This run uses the ASAP7 PDK with modified .lib files. The gates' delay, capacitance and power values were changed, so the results differ from those of the original ASAP7. The other PDK files (.lef, .gds, wire RC) are unchanged.

File: config.mk
export PLATFORM = asap7
export DESIGN_NAME = nou_tx_arbiter
export DESIGN_NICKNAME = d
export VERILOG_FILES = /design/src/rtl/nou_tx_arbiter_pkg.sv /design/src/rtl/nou_rr_arb.sv /design/src/rtl/nou_tx_arbiter.sv
export SDC_FILE = /design/constraint.sdc
export NUM_CORES = 1
export LEC_CHECK = 0
export BUFFER_PORTS_ARGS = -buffer_cell BUFx2_ASAP7_75t_R
export CAP_MARGIN = 0
export CORE_ASPECT_RATIO = 1.2
export CORE_MARGIN = 1.5
export CORE_UTILIZATION = 44
export CORNER = TC
export CTS_BUF_LIST = BUFx16f_ASAP7_75t_R
export CTS_CLUSTER_DIAMETER = 8
export DETAILED_ROUTE_END_ITERATION = 8
export HOLD_SLACK_MARGIN = 10.0
export PLACE_DENSITY = 0.68
export SYNTH_ARGS = -nofsm -noshare
export SYNTH_HDL_FRONTEND = slang
export SYNTH_SLANG_ARGS = --single-unit
export TC_NLDM_LIB_FILES = /design/modified/asap7sc7p5t_AO_RVT_TT_nldm_211120.lib /design/modified/asap7sc7p5t_INVBUF_RVT_TT_nldm_220122.lib /design/modified/asap7sc7p5t_OA_RVT_TT_nldm_211120.lib /design/modified/asap7sc7p5t_SIMPLE_RVT_TT_nldm_211120.lib /design/modified/asap7sc7p5t_SEQ_RVT_TT_nldm_220123.lib
export TNS_END_PERCENT = 1
File: constraint.sdc
# times in ps, capacitances in fF
create_clock -name clk -period 1000 [get_ports clk]
set_clock_uncertainty 5 [all_clocks]
set_input_delay 200 -clock clk [delete_from_list [all_inputs] [get_ports clk]]
set_output_delay 200 -clock clk [all_outputs]
set_load 3 [all_outputs]
File: src/rtl/nou_tx_arbiter_pkg.sv
// Shared constants for the tile-side injection arbiter.
// Width macros default here when the including build does not provide them.
`ifndef TID_WIDTH
`define TID_WIDTH 8
`endif
`ifndef TYPE_WIDTH
`define TYPE_WIDTH 4
`endif
`ifndef DAT_DAT_WIDTH
`define DAT_DAT_WIDTH 64
`endif
`ifndef RSP_DAT_WIDTH
`define RSP_DAT_WIDTH 32
`endif

package nou_tx_arbiter_pkg;
  localparam int NOU_TX_NUM_SRC = 4;
  localparam int NOU_PERF_CNT_W = 16;
  localparam int NOU_TID_W      = `TID_WIDTH;
  localparam int NOU_TYPE_W     = `TYPE_WIDTH;
  localparam int NOU_DAT_W      = `DAT_DAT_WIDTH;
  localparam int NOU_RSP_W      = `RSP_DAT_WIDTH;
endpackage

File: src/rtl/nou_rr_arb.sv
// Round-robin arbiter: first requester at or after ptr, wrapping modulo NUM_SRC.
// Purely combinational; works for non-power-of-2 NUM_SRC.
module nou_rr_arb
  import nou_tx_arbiter_pkg::*;
#(
  parameter int NUM_SRC = NOU_TX_NUM_SRC,
  localparam int PW = $clog2(NUM_SRC)
) (
  input  logic [NUM_SRC-1:0] req,
  input  logic [PW-1:0]      ptr,
  output logic [NUM_SRC-1:0] gnt,
  output logic [PW-1:0]      gnt_idx,
  output logic               gnt_vld
);

  logic [PW-1:0] idx;

  // scan ptr, ptr+1, .. and latch the first requester found
  always_comb begin
    gnt     = '0;
    gnt_idx = '0;
    gnt_vld = 1'b0;
    idx     = '0;
    for (int k = 0; k < NUM_SRC; k++) begin
      idx = PW'((int'(ptr) + k) % NUM_SRC);
      if (!gnt_vld && req[idx]) begin
        gnt_vld  = 1'b1;
        gnt_idx  = idx;
        gnt[idx] = 1'b1;
      end
    end
  end

endmodule

File: src/rtl/nou_tx_arbiter.sv
// Tile-side injection arbiter: NUM_SRC valid/ready sources merged round-robin
// into one flit stream through a 2-entry registered FIFO.
// Optional feature macro: NOU_TX_ARB_PERF_EN (per-source saturating grant counters).
module nou_tx_arbiter
  import nou_tx_arbiter_pkg::*;
#(
  parameter int NUM_SRC   = NOU_TX_NUM_SRC,
  parameter int TID_W     = NOU_TID_W,
  parameter int TYPE_W    = NOU_TYPE_W,
  parameter int DAT_WIDTH = NOU_DAT_W
) (
  input  logic                          clk,
  input  logic                          rst,
  input  logic [NUM_SRC*TID_W-1:0]      src_tid,
  input  logic [NUM_SRC*TYPE_W-1:0]     src_type,
  input  logic [NUM_SRC*DAT_WIDTH-1:0]  src_data,
  input  logic [NUM_SRC-1:0]            src_valid,
  output logic [NUM_SRC-1:0]            src_ready,
  output logic [TID_W-1:0]              out_tid,
  output logic [TYPE_W-1:0]             out_type,
  output logic [DAT_WIDTH-1:0]          out_data,
  output logic                          out_valid,
  input  logic                          out_ready,
  input  logic                          perf_clr,
  output logic [NUM_SRC*NOU_PERF_CNT_W-1:0] perf_grant
);

  localparam int PW = $clog2(NUM_SRC);
  localparam int FW = TID_W + TYPE_W + DAT_WIDTH;

  logic [1:0][FW-1:0] mem_q, mem_d;
  logic               wr_ptr_q, wr_ptr_d;
  logic               rd_ptr_q, rd_ptr_d;
  logic [1:0]         cnt_q, cnt_d;
  logic [PW-1:0]      rr_ptr_q, rr_ptr_d;

  logic [NUM_SRC-1:0] gnt;
  logic [PW-1:0]      gnt_idx;
  logic               gnt_vld;
  logic               space, push, pop;
  logic [FW-1:0]      push_flit;

  nou_rr_arb #(.NUM_SRC(NUM_SRC)) u_arb (
    .req     (src_valid),
    .ptr     (rr_ptr_q),
    .gnt     (gnt),
    .gnt_idx (gnt_idx),
    .gnt_vld (gnt_vld)
  );

  // outputs come straight from the head entry, never from src_*
  assign out_valid = (cnt_q != 2'd0);
  assign {out_tid, out_type, out_data} = mem_q[rd_ptr_q];

  // handshake, FIFO bookkeeping and round-robin pointer update
  always_comb begin
    pop       = out_valid & out_ready;
    // popping frees a slot this cycle, so a full FIFO still accepts one flit
    space     = (cnt_q != 2'd2) | pop;
    // rst gate keeps src_ready low while reset is held
    push      = space & gnt_vld & ~rst;
    src_ready = gnt & {NUM_SRC{space & ~rst}};
    push_flit = {src_tid[int'(gnt_idx)*TID_W +: TID_W],
                 src_type[int'(gnt_idx)*TYPE_W +: TYPE_W],
                 src_data[int'(gnt_idx)*DAT_WIDTH +: DAT_WIDTH]};
    mem_d     = mem_q;
    if (push) mem_d[wr_ptr_q] = push_flit;
    wr_ptr_d  = wr_ptr_q ^ push;
    rd_ptr_d  = rd_ptr_q ^ pop;
    cnt_d     = cnt_q + {1'b0, push} - {1'b0, pop};
    rr_ptr_d  = rr_ptr_q;
    if (push) rr_ptr_d = (gnt_idx == PW'(NUM_SRC - 1)) ? '0 : gnt_idx + PW'(1);
  end

  // state registers; reset drops any buffered flits
  always_ff @(posedge clk or posedge rst) begin
    if (rst) begin
      mem_q    <= '0;
      wr_ptr_q <= 1'b0;
      rd_ptr_q <= 1'b0;
      cnt_q    <= 2'd0;
      rr_ptr_q <= '0;
    end else begin
      mem_q    <= mem_d;
      wr_ptr_q <= wr_ptr_d;
      rd_ptr_q <= rd_ptr_d;
      cnt_q    <= cnt_d;
      rr_ptr_q <= rr_ptr_d;
    end
  end

`ifdef NOU_TX_ARB_PERF_EN
  logic [NUM_SRC-1:0][NOU_PERF_CNT_W-1:0] perf_q, perf_d;

  // saturating per-source grant counters; clear beats increment
  always_comb begin
    perf_d = perf_q;
    for (int i = 0; i < NUM_SRC; i++) begin
      if (perf_clr)
        perf_d[i] = '0;
      else if (src_valid[i] && src_ready[i] && (perf_q[i] != {NOU_PERF_CNT_W{1'b1}}))
        perf_d[i] = perf_q[i] + NOU_PERF_CNT_W'(1);
    end
  end

  // counter registers
  always_ff @(posedge clk or posedge rst) begin
    if (rst) perf_q <= '0;
    else     perf_q <= perf_d;
  end

  assign perf_grant = perf_q;
`else
  logic unused_perf_clr;
  assign unused_perf_clr = perf_clr;
  assign perf_grant      = '0;
`endif

endmodule

File: asap7_excerpts/config.mk
# Excerpt of asap7/config.mk
# A value set with ?= is a default, which the design's own settings replace.
export DONT_USE_CELLS          = *x1p*_ASAP7* *xp*_ASAP7*
export DONT_USE_CELLS          += SDF* ICG*
export MIN_ROUTING_LAYER       ?= M2
export MIN_CLK_ROUTING_LAYER   ?= M4
export MAX_ROUTING_LAYER       ?= M7
File: asap7_excerpts/tech.lef
# Excerpt of asap7/lef/asap7_tech_1x_201209.lef
LAYER M2
  TYPE ROUTING ;
  DIRECTION HORIZONTAL ;
  WIDTH 0.018 ;
  PITCH 0.045 0.036 ;
END M2
LAYER M3
  TYPE ROUTING ;
  DIRECTION VERTICAL ;
  PITCH 0.036 ;
  WIDTH 0.018 ;
END M3
LAYER M4
  TYPE ROUTING ;
  DIRECTION HORIZONTAL ;
  PITCH 0.048 ;
  WIDTH 0.024 ;
END M4
LAYER M5
  TYPE ROUTING ;
  DIRECTION VERTICAL ;
  PITCH 0.048 ;
  WIDTH 0.024 ;
END M5
LAYER M6
  TYPE ROUTING ;
  DIRECTION HORIZONTAL ;
  PITCH 0.064 ;
  WIDTH 0.032 ;
END M6
LAYER M7
  TYPE ROUTING ;
  DIRECTION VERTICAL ;
  PITCH 0.064 ;
  WIDTH 0.032 ;
  TYPE ROUTING ;
  DIRECTION VERTICAL ;
END M7
# Excerpt of asap7/lef/asap7sc7p5t_28_R_1x_220121a.lef
SITE asap7sc7p5t
  CLASS CORE ;
  SIZE 0.054 BY 0.270 ;
END asap7sc7p5t
File: asap7_excerpts/setRC.tcl
# Excerpt of asap7/setRC.tcl
# kohm/um and fF/um, for estimates until the routed wires are extracted.
set_layer_rc -layer M2 -resistance 4.62311E-02 -capacitance 1.84542E-01
set_layer_rc -layer M3 -resistance 3.63251E-02 -capacitance 1.53955E-01
set_layer_rc -layer M4 -resistance 2.03083E-02 -capacitance 1.89434E-01
set_layer_rc -layer M5 -resistance 1.93005E-02 -capacitance 1.71593E-01
set_layer_rc -layer M6 -resistance 1.18619E-02 -capacitance 1.76146E-01
set_layer_rc -layer M7 -resistance 1.25311E-02 -capacitance 1.47030E-01
set_wire_rc -signal -resistance 3.23151E-02 -capacitance 1.73323E-01
set_wire_rc -clock -resistance 5.13971E-02 -capacitance 1.44549E-01
File: asap7_excerpts/modified/cells.lib
/* modified .lib: these are not the original PDK's values */
/* Excerpt of the modified library that the flow read. It holds, for a selection of cell families,
   the type with the most total area after synthesis of run 1. Some cells of the worst setup path
   after layout of run 1 are included. Delay tables are given for some arcs of that path, cut to the
   rows and columns near its slews and loads. Where several tables fit an arc's edges, the slowest
   sets its delay; tables that set no delay on this path are left out. Further tables are examples,
   with their first few index points only. All files have the units and conditions of the first.
   Other cells, attributes and tables are omitted. */
/* /design/modified/asap7sc7p5t_AO_RVT_TT_nldm_211120.lib (modified) */
library (asap7sc7p5t_AO_RVT_TT_nldm_211120) {
  delay_model : table_lookup;
  capacitive_load_unit (1,ff);
  leakage_power_unit : "1pW";
  time_unit : "1ps";
  voltage_unit : "1V";
  input_threshold_pct_fall : 50;
  input_threshold_pct_rise : 50;
  nom_voltage : 0.7;
  output_threshold_pct_fall : 50;
  output_threshold_pct_rise : 50;
  slew_lower_threshold_pct_fall : 10;
  slew_lower_threshold_pct_rise : 10;
  slew_upper_threshold_pct_fall : 90;
  slew_upper_threshold_pct_rise : 90;
  lu_table_template (delay_template_7x7_x1) {
    variable_1 : input_net_transition;
    variable_2 : total_output_net_capacitance;
  }
  power_lut_template (power_template_7x7_x1) {
    variable_1 : input_transition_time;
    variable_2 : total_output_net_capacitance;
  }
  cell (AO221x1_ASAP7_75t_R) {
    area : 0.1458;
    pin (Y) {
      direction : output;
      function : "(A1 * A2) + (B1 * B2) + (C)";
      max_capacitance : 46.08;
      timing () {
        related_pin : "B1";
        timing_sense : positive_unate;
        timing_type : combinational;
        when : "(A1 * !A2 * B2 * !C)";
        cell_rise (delay_template_7x7_x1) {
          index_1 ("10, 20");
          index_2 ("5.76, 11.52, 23.04");
          values ( \
            "37.661, 56.1869, 92.9985", \
            "40.2478, 58.7749, 95.5962" \
          );
        }
      }
    }
    pin (A1) {
      direction : input;
      capacitance : 0.467191;
    }
    pin (A2) {
      direction : input;
      capacitance : 0.43323;
    }
    pin (B1) {
      direction : input;
      capacitance : 0.512658;
    }
    pin (B2) {
      direction : input;
      capacitance : 0.480104;
    }
    pin (C) {
      direction : input;
      capacitance : 0.476841;
    }
  }
  cell (AOI221x1_ASAP7_75t_R) {
    area : 0.20412;
    leakage_power () {
      value : 128.389;
    }
    pin (Y) {
      direction : output;
      function : "(!A1 * !B1 * !C) + (!A1 * !B2 * !C) + (!A2 * !B1 * !C) + (!A2 * !B2 * !C)";
      max_capacitance : 46.08;
      timing () {
        related_pin : "A1";
        timing_sense : negative_unate;
        timing_type : combinational;
        when : "(A2 * B1 * !B2 * !C)";
        cell_rise (delay_template_7x7_x1) {
          index_1 ("80, 160");
          index_2 ("0.72, 1.44");
          values ( \
            "20.1266, 24.7203", \
            "24.0131, 29.9712" \
          );
        }
      }
      internal_power () {
        related_pin : "C";
        when : "(!A1 * !A2 * !B1 * !B2)";
        rise_power (power_template_7x7_x1) {
          index_1 ("5, 10, 20");
          index_2 ("0.72, 1.44");
          values ( \
            "0.260777, 0.264673", \
            "0.255131, 0.257066", \
            "0.250732, 0.253741" \
          );
        }
      }
    }
    pin (A1) {
      direction : input;
      capacitance : 0.873454;
    }
    pin (A2) {
      direction : input;
      capacitance : 0.827107;
    }
    pin (B1) {
      direction : input;
      capacitance : 0.87314;
    }
    pin (B2) {
      direction : input;
      capacitance : 0.832694;
    }
    pin (C) {
      direction : input;
      capacitance : 0.860561;
    }
  }
}
/* /design/modified/asap7sc7p5t_INVBUF_RVT_TT_nldm_220122.lib (modified) */
library (asap7sc7p5t_INVBUF_RVT_TT_nldm_211120) {
  lu_table_template (delay_template_7x7_x1) {
    variable_1 : input_net_transition;
    variable_2 : total_output_net_capacitance;
  }
  cell (BUFx2_ASAP7_75t_R) {
    area : 0.0729;
    leakage_power () {
      value : 171.897;
    }
    pin (Y) {
      direction : output;
      function : "A";
      max_capacitance : 92.16;
    }
    pin (A) {
      direction : input;
      capacitance : 0.550307;
    }
  }
  cell (BUFx6f_ASAP7_75t_R) {
    area : 0.1458;
    pin (Y) {
      direction : output;
      function : "A";
      max_capacitance : 184.32;
      timing () {
        related_pin : "A";
        timing_sense : positive_unate;
        timing_type : combinational;
        cell_fall (delay_template_7x7_x1) {
          index_1 ("80, 160, 320");
          index_2 ("11.52, 23.04, 46.08, 92.16");
          values ( \
            "37.1137, 43.2171, 54.5458, 76.8144", \
            "47.6053, 53.985, 65.3799, 87.6623", \
            "62.1007, 68.9297, 80.6669, 102.75" \
          );
        }
      }
    }
    pin (A) {
      direction : input;
      capacitance : 1.23896;
    }
  }
  cell (INVx1_ASAP7_75t_R) {
    area : 0.04374;
    leakage_power () {
      value : 43.485;
    }
    pin (Y) {
      direction : output;
      function : "!A";
      max_capacitance : 46.08;
      timing () {
        related_pin : "A";
        timing_sense : negative_unate;
        timing_type : combinational;
        cell_rise (delay_template_7x7_x1) {
          index_1 ("5, 10");
          index_2 ("0.72, 1.44");
          values ( \
            "8.15044, 11.6127", \
            "10.2652, 13.7068" \
          );
        }
      }
    }
    pin (A) {
      direction : input;
      capacitance : 0.768711;
    }
  }
}
/* /design/modified/asap7sc7p5t_OA_RVT_TT_nldm_211120.lib (modified) */
library (asap7sc7p5t_OA_RVT_TT_nldm_211120) {
  lu_table_template (delay_template_7x7_x1) {
    variable_1 : input_net_transition;
    variable_2 : total_output_net_capacitance;
  }
  power_lut_template (power_template_7x7_x1) {
    variable_1 : input_transition_time;
    variable_2 : total_output_net_capacitance;
  }
  cell (OA21x2_ASAP7_75t_R) {
    area : 0.10206;
    leakage_power () {
      value : 186.713;
    }
    pin (Y) {
      direction : output;
      function : "(A1 * B) + (A2 * B)";
      max_capacitance : 92.16;
      timing () {
        related_pin : "A1";
        timing_sense : positive_unate;
        timing_type : combinational;
        cell_rise (delay_template_7x7_x1) {
          index_1 ("5, 10");
          index_2 ("1.44, 2.88, 5.76");
          values ( \
            "23.9798, 28.1725, 35.4496", \
            "25.7088, 29.8987, 37.1667" \
          );
        }
      }
      internal_power () {
        related_pin : "B";
        when : "(!A1 * A2)";
        rise_power (power_template_7x7_x1) {
          index_1 ("5, 10, 20");
          index_2 ("1.44, 2.88");
          values ( \
            "0.171632, 0.179926", \
            "0.167973, 0.176017", \
            "0.163838, 0.167562" \
          );
        }
      }
    }
    pin (A1) {
      direction : input;
      capacitance : 0.687808;
    }
    pin (A2) {
      direction : input;
      capacitance : 0.725265;
    }
    pin (B) {
      direction : input;
      capacitance : 0.710091;
    }
  }
}
/* /design/modified/asap7sc7p5t_SIMPLE_RVT_TT_nldm_211120.lib (modified) */
library (asap7sc7p5t_SIMPLE_RVT_TT_nldm_211120) {
  lu_table_template (delay_template_7x7_x1) {
    variable_1 : input_net_transition;
    variable_2 : total_output_net_capacitance;
  }
  cell (AND2x2_ASAP7_75t_R) {
    area : 0.08748;
    leakage_power () {
      value : 115.335;
    }
    pin (Y) {
      direction : output;
      function : "(A * B)";
      max_capacitance : 92.16;
      timing () {
        related_pin : "A";
        timing_sense : positive_unate;
        timing_type : combinational;
        cell_rise (delay_template_7x7_x1) {
          index_1 ("5, 10");
          index_2 ("1.44, 2.88, 5.76");
          values ( \
            "14.7162, 17.4298, 22.1446", \
            "15.6335, 18.339, 23.0719" \
          );
        }
      }
    }
    pin (A) {
      direction : input;
      capacitance : 0.439827;
    }
    pin (B) {
      direction : input;
      capacitance : 0.478953;
    }
  }
  cell (NAND2x1_ASAP7_75t_R) {
    area : 0.08748;
    leakage_power () {
      value : 75.7255;
    }
    pin (Y) {
      direction : output;
      function : "(!A) + (!B)";
      max_capacitance : 46.08;
      timing () {
        related_pin : "A";
        timing_sense : negative_unate;
        timing_type : combinational;
        cell_rise (delay_template_7x7_x1) {
          index_1 ("5, 10");
          index_2 ("0.72, 1.44, 2.88");
          values ( \
            "13.3865, 17.2103, 24.6684", \
            "15.5993, 19.5487, 26.9819" \
          );
        }
      }
    }
    pin (A) {
      direction : input;
      capacitance : 1.22783;
    }
    pin (B) {
      direction : input;
      capacitance : 1.22801;
    }
  }
  cell (NOR2x2_ASAP7_75t_R) {
    area : 0.1458;
    leakage_power () {
      value : 195.31;
    }
    pin (Y) {
      direction : output;
      function : "(!A * !B)";
      max_capacitance : 92.16;
      timing () {
        related_pin : "A";
        timing_sense : negative_unate;
        timing_type : combinational;
        cell_rise (delay_template_7x7_x1) {
          index_1 ("10, 20, 40");
          index_2 ("1.44, 2.88");
          values ( \
            "10.0573, 12.7339", \
            "12.2446, 15.2341", \
            "15.1638, 18.7525" \
          );
        }
        cell_fall (delay_template_7x7_x1) {
          index_1 ("40, 80, 160");
          index_2 ("23.04, 46.08, 92.16");
          values ( \
            "52.3001, 86.5237, 155.269", \
            "65.4511, 100.068, 168.514", \
            "88.4804, 126.73, 195.4" \
          );
        }
      }
    }
    pin (A) {
      direction : input;
      capacitance : 1.73771;
    }
    pin (B) {
      direction : input;
      capacitance : 1.84575;
    }
  }
  cell (OR2x6_ASAP7_75t_R) {
    area : 0.17496;
    leakage_power () {
      value : 493.926;
    }
    pin (Y) {
      direction : output;
      function : "(A) + (B)";
      max_capacitance : 184.32;
      timing () {
        related_pin : "B";
        timing_sense : positive_unate;
        timing_type : combinational;
        cell_rise (delay_template_7x7_x1) {
          index_1 ("80, 160, 320");
          index_2 ("46.08, 92.16");
          values ( \
            "91.7889, 130.993", \
            "108.815, 147.983", \
            "131.665, 170.696" \
          );
        }
      }
    }
    pin (A) {
      direction : input;
      capacitance : 1.0676;
    }
    pin (B) {
      direction : input;
      capacitance : 1.05307;
    }
  }
  cell (TIEHIx1_ASAP7_75t_R) {
    area : 0.04374;
    leakage_power () {
      value : 0.903138;
    }
    pin (H) {
      direction : output;
      function : "1";
    }
  }
  cell (XNOR2x2_ASAP7_75t_R) {
    area : 0.16038;
    leakage_power () {
      value : 283.844;
    }
    pin (Y) {
      direction : output;
      function : "(A * B) + (!A * !B)";
      max_capacitance : 92.16;
      timing () {
        related_pin : "A";
        timing_sense : positive_unate;
        timing_type : combinational;
        when : "B";
        cell_rise (delay_template_7x7_x1) {
          index_1 ("5, 10");
          index_2 ("1.44, 2.88");
          values ( \
            "27.2598, 31.8603", \
            "28.6971, 33.297" \
          );
        }
      }
    }
    pin (A) {
      direction : input;
      capacitance : 1.22555;
    }
    pin (B) {
      direction : input;
      capacitance : 1.18484;
    }
  }
}
/* /design/modified/asap7sc7p5t_SEQ_RVT_TT_nldm_220123.lib (modified) */
library (asap7sc7p5t_SEQ_RVT_TT_nldm_220123) {
  lu_table_template (delay_template_7x7) {
    variable_1 : input_net_transition;
    variable_2 : total_output_net_capacitance;
  }
  power_lut_template (passive_power_template_7x1) {
    variable_1 : input_transition_time;
  }
  cell (DFFASRHQNx1_ASAP7_75t_R) {
    area : 0.37908;
    leakage_power () {
      value : 279.898;
    }
    pin (QN) {
      direction : output;
      function : "IQN";
      max_capacitance : 46.08;
      timing () {
        related_pin : "CLK";
        timing_sense : non_unate;
        timing_type : rising_edge;
        cell_rise (delay_template_7x7) {
          index_1 ("5, 10, 20");
          index_2 ("0.72, 1.44");
          values ( \
            "68.2104, 75.1086", \
            "70.5042, 77.4001", \
            "74.9669, 81.8858" \
          );
        }
      }
    }
    pin (CLK) {
      direction : input;
      capacitance : 0.495302;
      internal_power () {
        when : "(!D * !RESETN * !SETN * !QN)";
        rise_power (passive_power_template_7x1) {
          index_1 ("5, 10, 20");
          values ( \
            "0.38984, 0.385598, 0.378473" \
          );
        }
      }
    }
    pin (D) {
      direction : input;
      capacitance : 0.600997;
    }
    pin (RESETN) {
      direction : input;
      capacitance : 0.791575;
    }
    pin (SETN) {
      direction : input;
      capacitance : 1.15501;
    }
    ff (IQN,IQNN) {
      clear : "!SETN";
      clocked_on : "CLK";
      next_state : "!D";
      preset : "!RESETN";
    }
  }
}
The following results are with the modified .lib, not the original.
Cells and area after synthesis of run 1, for the excerpt's cell types
Cells by type
  DFFASRHQNx1: count 158, area 59.895 um^2
  AOI221x1: count 152, area 31.026 um^2
  OA21x2: count 234, area 23.882 um^2
  AND2x2: count 154, area 13.472 um^2
  BUFx2: count 156, area 11.372 um^2
  NAND2x1: count 79, area 6.911 um^2
  INVx1: count 82, area 3.587 um^2
  BUFx6f: count 6, area 0.875 um^2
  NOR2x2: count 6, area 0.875 um^2
  OR2x6: count 2, area 0.350 um^2
  XNOR2x2: count 2, area 0.321 um^2
  AO221x1: count 2, area 0.292 um^2
  TIEHIx1: count 1, area 0.044 um^2
  types not in the excerpt (19): count 226, area 30.910 um^2
  all cells: count 1260, area 183.810 um^2

Cell delays on the worst setup path of the routed design of run 1
With extracted wires. A load is pins plus wire; the timer also models wire resistance, so a delay can differ from the table's value at that load.
Start of the path
  kind: input to register
  input arrival: 200.0 ps
Arc by arc
  BUFx2: arc A->Y, edge in and out fall->fall, input wire delay 0.0 ps, slew at the input 0.1 ps, output load 9.89 fF, arc delay 26.9 ps
  NOR2x2: arc A->Y, edge in and out fall->rise, input wire delay 2.6 ps, slew at the input 36.8 ps, output load 2.04 fF, arc delay 16.1 ps
  AO221x1: arc B1->Y, edge in and out rise->rise, input wire delay 0.1 ps, slew at the input 16.3 ps, output load 10.62 fF, arc delay 54.3 ps
  OR2x6: arc B->Y, edge in and out rise->rise, input wire delay 1.2 ps, slew at the input 83.4 ps, output load 60.69 fF, arc delay 91.8 ps
  NOR2x2: arc A->Y, edge in and out rise->fall, input wire delay 6.9 ps, slew at the input 138.4 ps, output load 46.79 fF, arc delay 103.9 ps
  BUFx6f: arc A->Y, edge in and out fall->fall, input wire delay 13.3 ps, slew at the input 191.6 ps, output load 44.54 fF, arc delay 58.0 ps
  AOI221x1: arc A1->Y, edge in and out fall->rise, input wire delay 21.2 ps, slew at the input 86.7 ps, output load 0.93 fF, arc delay 21.8 ps
End of the path
  data arrival time: 618.4 ps
  required time: 1012.6 ps
  path slack: 394.3 ps

The following results are with the modified .lib, not the original.
==> summary.txt, run 1 <==
Run status
  – Status: finished with violations
  – Violations in the final reports: slew limit

Die
  – Total core area: approximately 410 um2
  – Die X: 21.7 um
  – I/O pin count: 457
  – Row cnt: 82
  – Die ar.: 550 um2
  – Starting Density: 0.446
  – Die Ht: 25.4 um

Timing
  – Hold slack: 75.4 ps
  – Setup ws final: 394 ps
  – Setup violators final: 0
  – RSZ-0062 raised after global routing: false
  – Slew margin rel.: -0.0102
  – Setup tns final: 0 ps
  – Final Hold Violating Endpoints: 0
  – Min Tclk post-route: 606 ps
  – Fin crit share: 0.606
  – Fin. max-slew vios: 8
  – Worst-Margin Slew: 323 ps
  – Peak Freq: 1650 MHz

Run
  – Max Cap Viol: 0

GRT
  – M3 usage: 0.212
  – Vias in the first global route: 13400
  – Global routing usage on M4: 0.0489
  – Grt ovf: 0
  – M2 GRT Util: 0.220
  – Total GRT Usage: 0.106
  – Global-route wire length before repair: 7470 um
  – Most used routing layer: M2
  – Largest net degree at the start of global routing: a little over 90

Power and ir drop
  – PD cells: between 7000 and 8000 mW/mm2
  – Worst vdd ir: about 3000 uV
  – Leak Pwr: ~150 nW
  – Pwr Total: 1.72 mW

Setup path
  – Worst Setup SP: src_valid[2]
  – R2R setup slack: 437 ps
  – Crit path DAT: ~600 ps
  – R2R cell count: 6
  – CP max FO: 78
  – RR Startpoint: rr_ptr_q[1]
  – Critical Path Sink Type: register
  – Worst setup SP type: primary input
  – CP required: 1013 ps
  – Reg2Reg Capture Point: mem_q[151]
  – Setup Crit Path Kind: in -> reg

Min path
  – WHS Path Cells: 2
  – Min-delay worst type: reg -> reg
  – Hold Crit Endpoint: mem_q[88]
  – Hold Crit Start: mem_q[88]

Placement
  – Final GP Congestion: about 0.57
  – HPWL after DPL: 3540 um
  – Placed inst area: between 200 and 250 um2
  – Pre-CTS WS: 344 ps
  – IO buf count: 391
  – Placed instance count: 1850

Detailed routing
  – WL final: about 5000 um
  – DR vias/cell: ~7.5
  – Drt wl/cell: 2.64 um
  – Drt first pass iters: 4
  – Detail Route Antenna Nets: 0
  – Vias: 14100
  – Iteration-0 DRC count of the detailed router: 231
  – DRC errors left: 0

Yosys
  – Yosys warning count: 1
  – Top cell type's share of synthesized area: 0.326
  – Sequential-to-total area share from yosys stat: 0.326
  – Synth cell types: 32
  – Post-synthesis instance area: 184 um2
  – Synth async-reset ratio: 1.00
  – Top cells by count, synth: OA21x2 (234), DFFASRHQNx1 (158), BUFx2 (156)
  – Post-synth top flop: DFFASRHQNx1
  – Most area-consuming cells after synthesis: DFFASRHQNx1 (33%), AOI221x1 (17%), OA21x2 (13%)
  – Syn Area/Cell: between 0.1 and 0.15 um2
  – Cells after synthesis: 1260
  – Leading area contributor after synthesis: DFFASRHQNx1
  – Cell with the most instances after synthesis: OA21x2
  – Yosys reg bits: ~160

Clock network
  – CTS root buf: BUFx16f
  – CTS Hold Bufs: 0
  – Post-cts sizing count: 0
  – CTS tree: built
  – CTS Buf Count: 17
  – Setup repair bufs after CTS: 0
  – Max H-tree Level: 4
  – Clock slew at reported path FFs: 12 ps
  – Clk sinks: 158
  – Later-pin clock latency in the skew report: 54 ps
  – Clock buffer depth: 2

Final layout
  – Final instance area: 219 um2
  – Layout filler cell count: roughly 2200
  – Share of cells above drive strength 1: 0.492
  – Layout Cells excl Fill: approximately 1900
  – Final core utilization: 0.530
  – Layout Nets: ~2000
  – Layout area overhead: 19.0%
  – ANT cells: 0
power breakdown:
part	total (mW)	internal [mW]	switching [mW]
logic	0.938	0.432	0.506
clock network	0.221	0.130	0.0914
registers	0.556	0.491	0.0648
total	1.72	1.05	0.663
sequential cells by signal, indices dropped and copies added, names as in the netlist:
register  cells
cnt_q         2
mem_q       152
rd_ptr_q      1
rr_ptr_q      2
wr_ptr_q      1
area by class of cell:
type	instances	area (um2)	share of cell area
sequential	158	59.9	0.274
tap	164	4.78	0.0219
timing repair buffer	407	30.7	0.140
tie	222	9.71	0.0444
inverter	85	3.85	0.0176
clock inverter	13	1.17	0.00533
multi-input combinational	814	103	0.469
clock buffer	19	6.09	0.0279
cells in the final DEF (no fill, tap or decap), types with 4 or more instances in the layout:
master	Yosys	layout
DFFASRHQNx1	158	158
AND2x2	154	154
TIEHIx1	1	158
AOI221x1	152	152
NAND2x1	79	79
TIELOx1	1	64
AOI21x1	5	5
BUFx16f	0	19
AO21x1	7	7
BUFx6f	6	11
OA211x2	4	4
NOR2x2	6	6
BUFx3	19	4
AOI22x1	152	152
BUFx2	156	391
INVx3	1	5
INVx1	82	84
OA21x2	234	234
layer usage:
| layer | part of all wire | wire length [um] |
|---|---|---|
| M2 | 0.33 | 1640 |
| M3 | 0.48 | 2370 |
| M4 | 0.13 | 636 |
| M5 | 0.063 | 312 |
| M6 | 0 | 0 |
| M7 | 0 | 0 |
worst max-delay path, cell delays in order:
cell and delay (ps):
BUFx2 27, NOR2x2 16, AO221x1 54, OR2x6 92, NOR2x2 104, BUFx6f 58, AOI221x1 22
cell families (layout without fill, tap and decap cells):
family                 after synthesis  count (layout)  synth area share
XOR/XNOR                             3               3           0.00262
other                                2             222          0.000476
AND/OR/NAND/NOR                    251             251             0.122
buffers and inverters              286             524             0.116
AO/OA/AOI/OAI                      560             560             0.433
flip-flops                         158             158             0.326
worst max-delay path by stage:
stage	to	cells past startpoint
floorplan	cnt_q[0]	1
finish	mem_q[65]	7
CTS	mem_q[22]	7
detailed placement	mem_q[9]	7
global route	mem_q[3]	7
global placement	mem_q[69]	7
Note: power is estimated with default switching activity, not from simulation.
==> inputs of run 2 (changes only) <==
==> constraint.sdc (replaced) <==
# times in ps, capacitances in fF
create_clock -name clk -period 610 [get_ports clk]
set_clock_uncertainty 5 [all_clocks]
set_input_delay 122 -clock clk [delete_from_list [all_inputs] [get_ports clk]]
set_output_delay 122 -clock clk [all_outputs]
set_load 3 [all_outputs]
The following results are with the modified .lib, not the original.
==> summary.txt, run 2 (same netlist as run 1, synthesis figures left out) <==
Timing
  – Final Hold Violating Endpoints: 0
  – Min Tclk post-route: roughly 480 ps
  – Peak Freq: 2090 MHz
  – Fin crit share: 0.786
  – Slew margin rel.: 0.186
  – Worst-Margin Slew: roughly 260 ps
  – Hold slack: approximately 74 ps
  – Fin. max-slew vios: 0
  – Setup violators final: 0
  – Setup tns final: 0 ps
  – RSZ-0062 raised after global routing: false

Final layout
  – Max reg flops: around 150
  – Commonest non-fill, non-tap cells in the layout: BUFx2 (391), OA21x2 (234), DFFASRHQNx1 (158), TIEHIx1 (158), AND2x2 (154)
  – Layout Nets: 2050
  – Register bank with the most flops: mem_q
  – Layout area overhead: 21.2%
  – Share of cells above drive strength 1: 0.503
  – Final core utilization: 0.540
  – Most common cell after layout, fill and taps aside: BUFx2
  – Largest registers: mem_q (152), cnt_q (2), rr_ptr_q (2)
  – ANT cells: 0
  – Layout filler cell count: 2148

Setup path
  – Worst setup SP type: register
  – Crit path buffers/inverters: 2
  – CP max FO: 19
  – Worst-path cell chain: BUFx3, NAND2x1, OA21x2, BUFx2
  – Setup Crit Path Kind: reg -> out
  – Reg2Reg Capture Point: mem_q[143]
  – RR Startpoint: cnt_q[1]
  – Crit path DAT: 352 ps
  – CP required: 483 ps
  – Crit path max-delay family: flip-flops
  – Slowest stage delay, CP: 143 ps
  – Critical Path Sink Type: primary output
  – R2R cell count: 6
  – Critical Path Slowest Stage Cell: DFFASRHQNx1
  – Critical Path Stages: 4
  – R2R setup slack: approximately 160 ps

Clock network
  – Setup repair bufs after CTS: 0
  – Clock slew at reported path FFs: 11 ps
  – CTS root buf: BUFx16f
  – CTS tree: built
  – Later-pin clock latency in the skew report: 54 ps
  – Post-cts sizing count: 0
  – Max H-tree Level: 4
  – CTS Buf Count: 17
  – CTS Hold Bufs: 0
  – Clk sinks: between 150 and 200
  – Clock buffer depth: 2

Detailed routing
  – Iteration-0 DRC count of the detailed router: 307
  – Drt first pass iters: 4
  – WL final: 5060 um
  – Detail Route Antenna Nets: 0
  – Drt wl/cell: roughly 2.6 um
  – Vias: 14200
  – DR vias/cell: 7.43
  – DRC errors left: 0

GRT
  – Vias in the first global route: 13600
  – Grt ovf: 0
  – Total GRT Usage: 0.108
  – Largest net degree at the start of global routing: 81
  – Global-route wire length before repair: 7560 um

Power and ir drop
  – Worst vdd ir: 3630 uV
  – Leak Pwr: 160 nW
  – PD cells: 12800 mW/mm2

Die
  – I/O pin count: 457
  – Total core area: 412 um2
  – Die X: 21.7 um
  – Die Ht: around 25 um
  – Starting Density: 0.446
  – Row cnt: 82
  – Die ar.: approximately 550 um2

Run status
  – Status: completed

Placement
  – HPWL after DPL: 3790 um
  – Final GP Congestion: 0.576
  – IO buf count: 391

Min path
  – Min-delay worst type: in -> async

Run
  – Max Cap Viol: 0
-- run 2: worst register-to-register path, stage delays in order (launching register included) --
cell	delay, ps
DFFASRHQNx1	118
NOR2x2	27
AO221x1	57
OR2x6	70
BUFx3	77
AND2x2	49
AOI221x1	11
-- run 2: power by group --
part | leakage (nW) | internal, mW | switching (mW)
Sequential | 28.8 | 0.805 | 0.111
Clock | 14.5 | 0.235 | 0.155
Combinational | 117 | 0.719 | 0.838
Total | 160 | 1.76 | 1.10
-- run 2: final cells by class --
type / instances / area (um2) / area share
multi-input combinational: 814 / 103 / 0.460
inverter: 85 / 3.86 / 0.0173
tap: 164 / 4.78 / 0.0215
tie: 222 / 9.71 / 0.0436
clock buffer: 21 / 6.74 / 0.0302
clock inverter: 11 / 1.15 / 0.00517
timing repair buffer: 440 / 34.0 / 0.153
sequential: 158 / 59.9 / 0.269
-- run 2: stage by stage --
step / setup WS, ps / cells / total power [mW] / instance area, um2
6_report: 131 / 1915 / 2.86 / 223
3_5_place_dp: 157 / 1882 / 2.49 / 215
2_1_floorplan: 227 / 1480 / 2.24 / 193
5_1_grt: 114 / 1915 / 2.96 / 223
3_3_place_gp: 154 / 1881 / 2.47 / 214
4_1_cts: 124 / 1914 / 2.88 / 222
-- run 2: per-layer routing --
layer | track usage | wire length [um] | up-vias
M2 | 0.217 | 1640 | 7780
M3 | 0.223 | 2490 | 912
M5 | 0.0417 | 312 | 2
M1 | - | - | 5269
M4 | 0.0490 | 617 | 267
M6 | 0 | 0 | 0
M7 | 0 | 0 | -
-- run 2: worst max-delay path by stage --
| stage | from | to | slack (ps) |
|---|---|---|---|
| after detailed placement | src_valid[2] | mem_q[142] | 157 |
| after CTS | rd_ptr_q | out_data[1] | 124 |
| after global placement | src_valid[2] | mem_q[141] | 154 |
| final | rd_ptr_q | out_data[1] | 131 |
| after floorplan | rst | cnt_q[0] | 227 |
| after global routing | rd_ptr_q | out_data[1] | 114 |
==> inputs of run 3 (changes only) <==
==> constraint.sdc (replaced) <==
# times in ps, capacitances in fF
create_clock -name clk -period 490 [get_ports clk]
set_clock_uncertainty 5 [all_clocks]
set_input_delay 98 -clock clk [delete_from_list [all_inputs] [get_ports clk]]
set_output_delay 98 -clock clk [all_outputs]
set_load 3 [all_outputs]
The following results are with the modified .lib, not the original.
==> summary.txt, run 3 (same netlist as run 1, synthesis figures left out) <==
Timing
  – RSZ-0062 raised after global routing: false
  – Fin crit share: 0.982
  – Setup violators final: 0
  – Worst-Margin Slew: 220 ps
  – Min Tclk post-route: 481 ps
  – Final Hold Violating Endpoints: 0
  – Fin. max-slew vios: 0
  – Hold slack: 55.9 ps
  – Peak Freq: 2080 MHz
  – Setup tns final: 0 ps
  – Slew margin rel.: 0.314

GRT
  – Grt ovf: 0
  – Total GRT Usage: 0.108
  – Global-route wire length before repair: 7550 um
  – Vias in the first global route: 13600
  – Largest net degree at the start of global routing: 132

Final layout
  – ANT cells: 0
  – Share of cells above drive strength 1: 0.503
  – Layout area overhead: 21.2%
  – Layout Cells excl Fill: 1915
  – Largest registers: mem_q (152), cnt_q (2), rr_ptr_q (2)
  – Layout Nets: 2052
  – Register bank with the most flops: mem_q
  – Max reg flops: 152
  – Layout filler cell count: 2074
  – Commonest non-fill, non-tap cells in the layout: BUFx2 (391), OA21x2 (234), DFFASRHQNx1 (158), TIEHIx1 (158), AND2x2 (154)
  – Final core utilization: 0.540
  – Most common cell after layout, fill and taps aside: BUFx2

Run status
  – Status: completed

Clock network
  – CTS Buf Count: 17
  – CTS root buf: BUFx16f
  – Max H-tree Level: 4
  – Setup repair bufs after CTS: 0
  – Clk sinks: between 150 and 200
  – Later-pin clock latency in the skew report: about 53 ps
  – Clock slew at reported path FFs: about 12 ps
  – Clock buffer depth: 2
  – CTS tree: built

Setup path
  – Worst-path cell chain: BUFx24, NAND2x1, OA21x2, BUFx2
  – CP max FO: 88
  – Crit path DAT: 378 ps
  – Slowest stage delay, CP: between 100 and 150 ps
  – Critical Path Slowest Stage Cell: DFFASRHQNx1
  – CP required: 387 ps
  – Setup Crit Path Kind: reg -> out
  – Critical Path Sink Type: primary output
  – Worst setup SP type: register

Placement
  – HPWL after DPL: 3750 um
  – Placed instance count: 1885
  – IO buf count: just under 400
  – Final GP Congestion: 0.584

Die
  – Starting Density: 0.446
  – I/O pin count: ~460
  – Row cnt: 82
  – Total core area: 412 um2
  – Die Ht: roughly 25 um
  – Die X: 21.7 um
  – Die ar.: 550 um2

Power and ir drop
  – Switching Power: 1.36 mW
  – PD cells: 15900 mW/mm2
  – Switching part of the total: 0.385
  – Worst vdd ir: 6090 uV
  – Internal Power: 2.17 mW
  – Comb pwr share: 0.555
  – Leak Pwr: between 150 and 200 nW
  – Sequential power share: 0.321
  – Clock Power Share: 0.123

Detailed routing
  – Drt first pass iters: 3
  – Drt wl/cell: around 2.7 um
  – DR vias/cell: 7.51
  – Iteration-0 DRC count of the detailed router: 203
  – Detail Route Antenna Nets: 0
  – DRC errors left: 0
  – WL final: 5080 um
  – Vias: 14400

Min path
  – Min-delay worst type: in -> reg

Run
  – Max Cap Viol: 0
==> run 3: timing repair <==
action | in CTS | in global routing
gates resized for setup | 0 | 1
endpoints found under the setup margin | 0 | 5
hold buffers | 0 | 0
==> run 3: worst max-delay path: cells and delay by family, from the launching register on <==
family | cells | cell delay, ps
and+or+nand+nor | 1 | 59
DFF | 1 | 104
buffers and inverters | 2 | 67
AOI/OAI and AO/OA | 1 | 34
==> run 3: path summary, 6_finish.rpt <==
path,startpoint,to,slack [ps],cells after the start
max,rd_ptr_q,out_data[34],9,4
min reg2reg,mem_q[149],mem_q[149],75,2
min in group asynchronous,rst,rr_ptr_q[1],57,2
max reg2reg,rr_ptr_q[1],mem_q[94],89,6
max in group asynchronous,rst,mem_q[104],278,3
min,src_data[51],mem_q[127],56,3
==> run 3: metal layers <==
metal  vias to the layer above  GRT usage  wire, um
M3                         988      0.220      2480
M1                        5271          -         -
M7                           -          0         0
M6                          10          0         0
M2                        7831      0.220      1640
M5                          10     0.0444       324
M4                         274     0.0473       636
==> run 3: final cells by class <==
| cell class | instances | area (um2) | area share |
|---|---|---|---|
| clock inverters | 11 | 0.729 | 0.00327 |
| well taps | 164 | 4.78 | 0.0215 |
| repair buffers | 442 | 35.2 | 0.158 |
| multi-input cells | 814 | 103 | 0.460 |
| tie cells | 222 | 9.71 | 0.0436 |
| inverters | 85 | 3.86 | 0.0173 |
| flip-flops and latches | 158 | 59.9 | 0.269 |
| clock buffers | 19 | 6.09 | 0.0274 |
==> run 3: metrics by stage <==
step	setup WS, ps	total power, mW	cell area (um2)
6_report	8.94	3.54	223
5_1_grt	10.5	3.65	223
4_1_cts	49.8	3.55	223
3_5_place_dp	99.0	3.11	216
3_3_place_gp	102	3.10	216
2_1_floorplan	131	2.79	193
==> run 3: power by group through the flow <==
stage	Combinational [mW]	Sequential [mW]	Clock, mW
3_5_place_dp	1.97	1.15	0
4_1_cts	1.97	1.14	0.441
2_1_floorplan	1.66	1.12	0
5_1_grt	2.05	1.15	0.452
6_report	1.96	1.14	0.436
3_3_place_gp	1.95	1.14	0
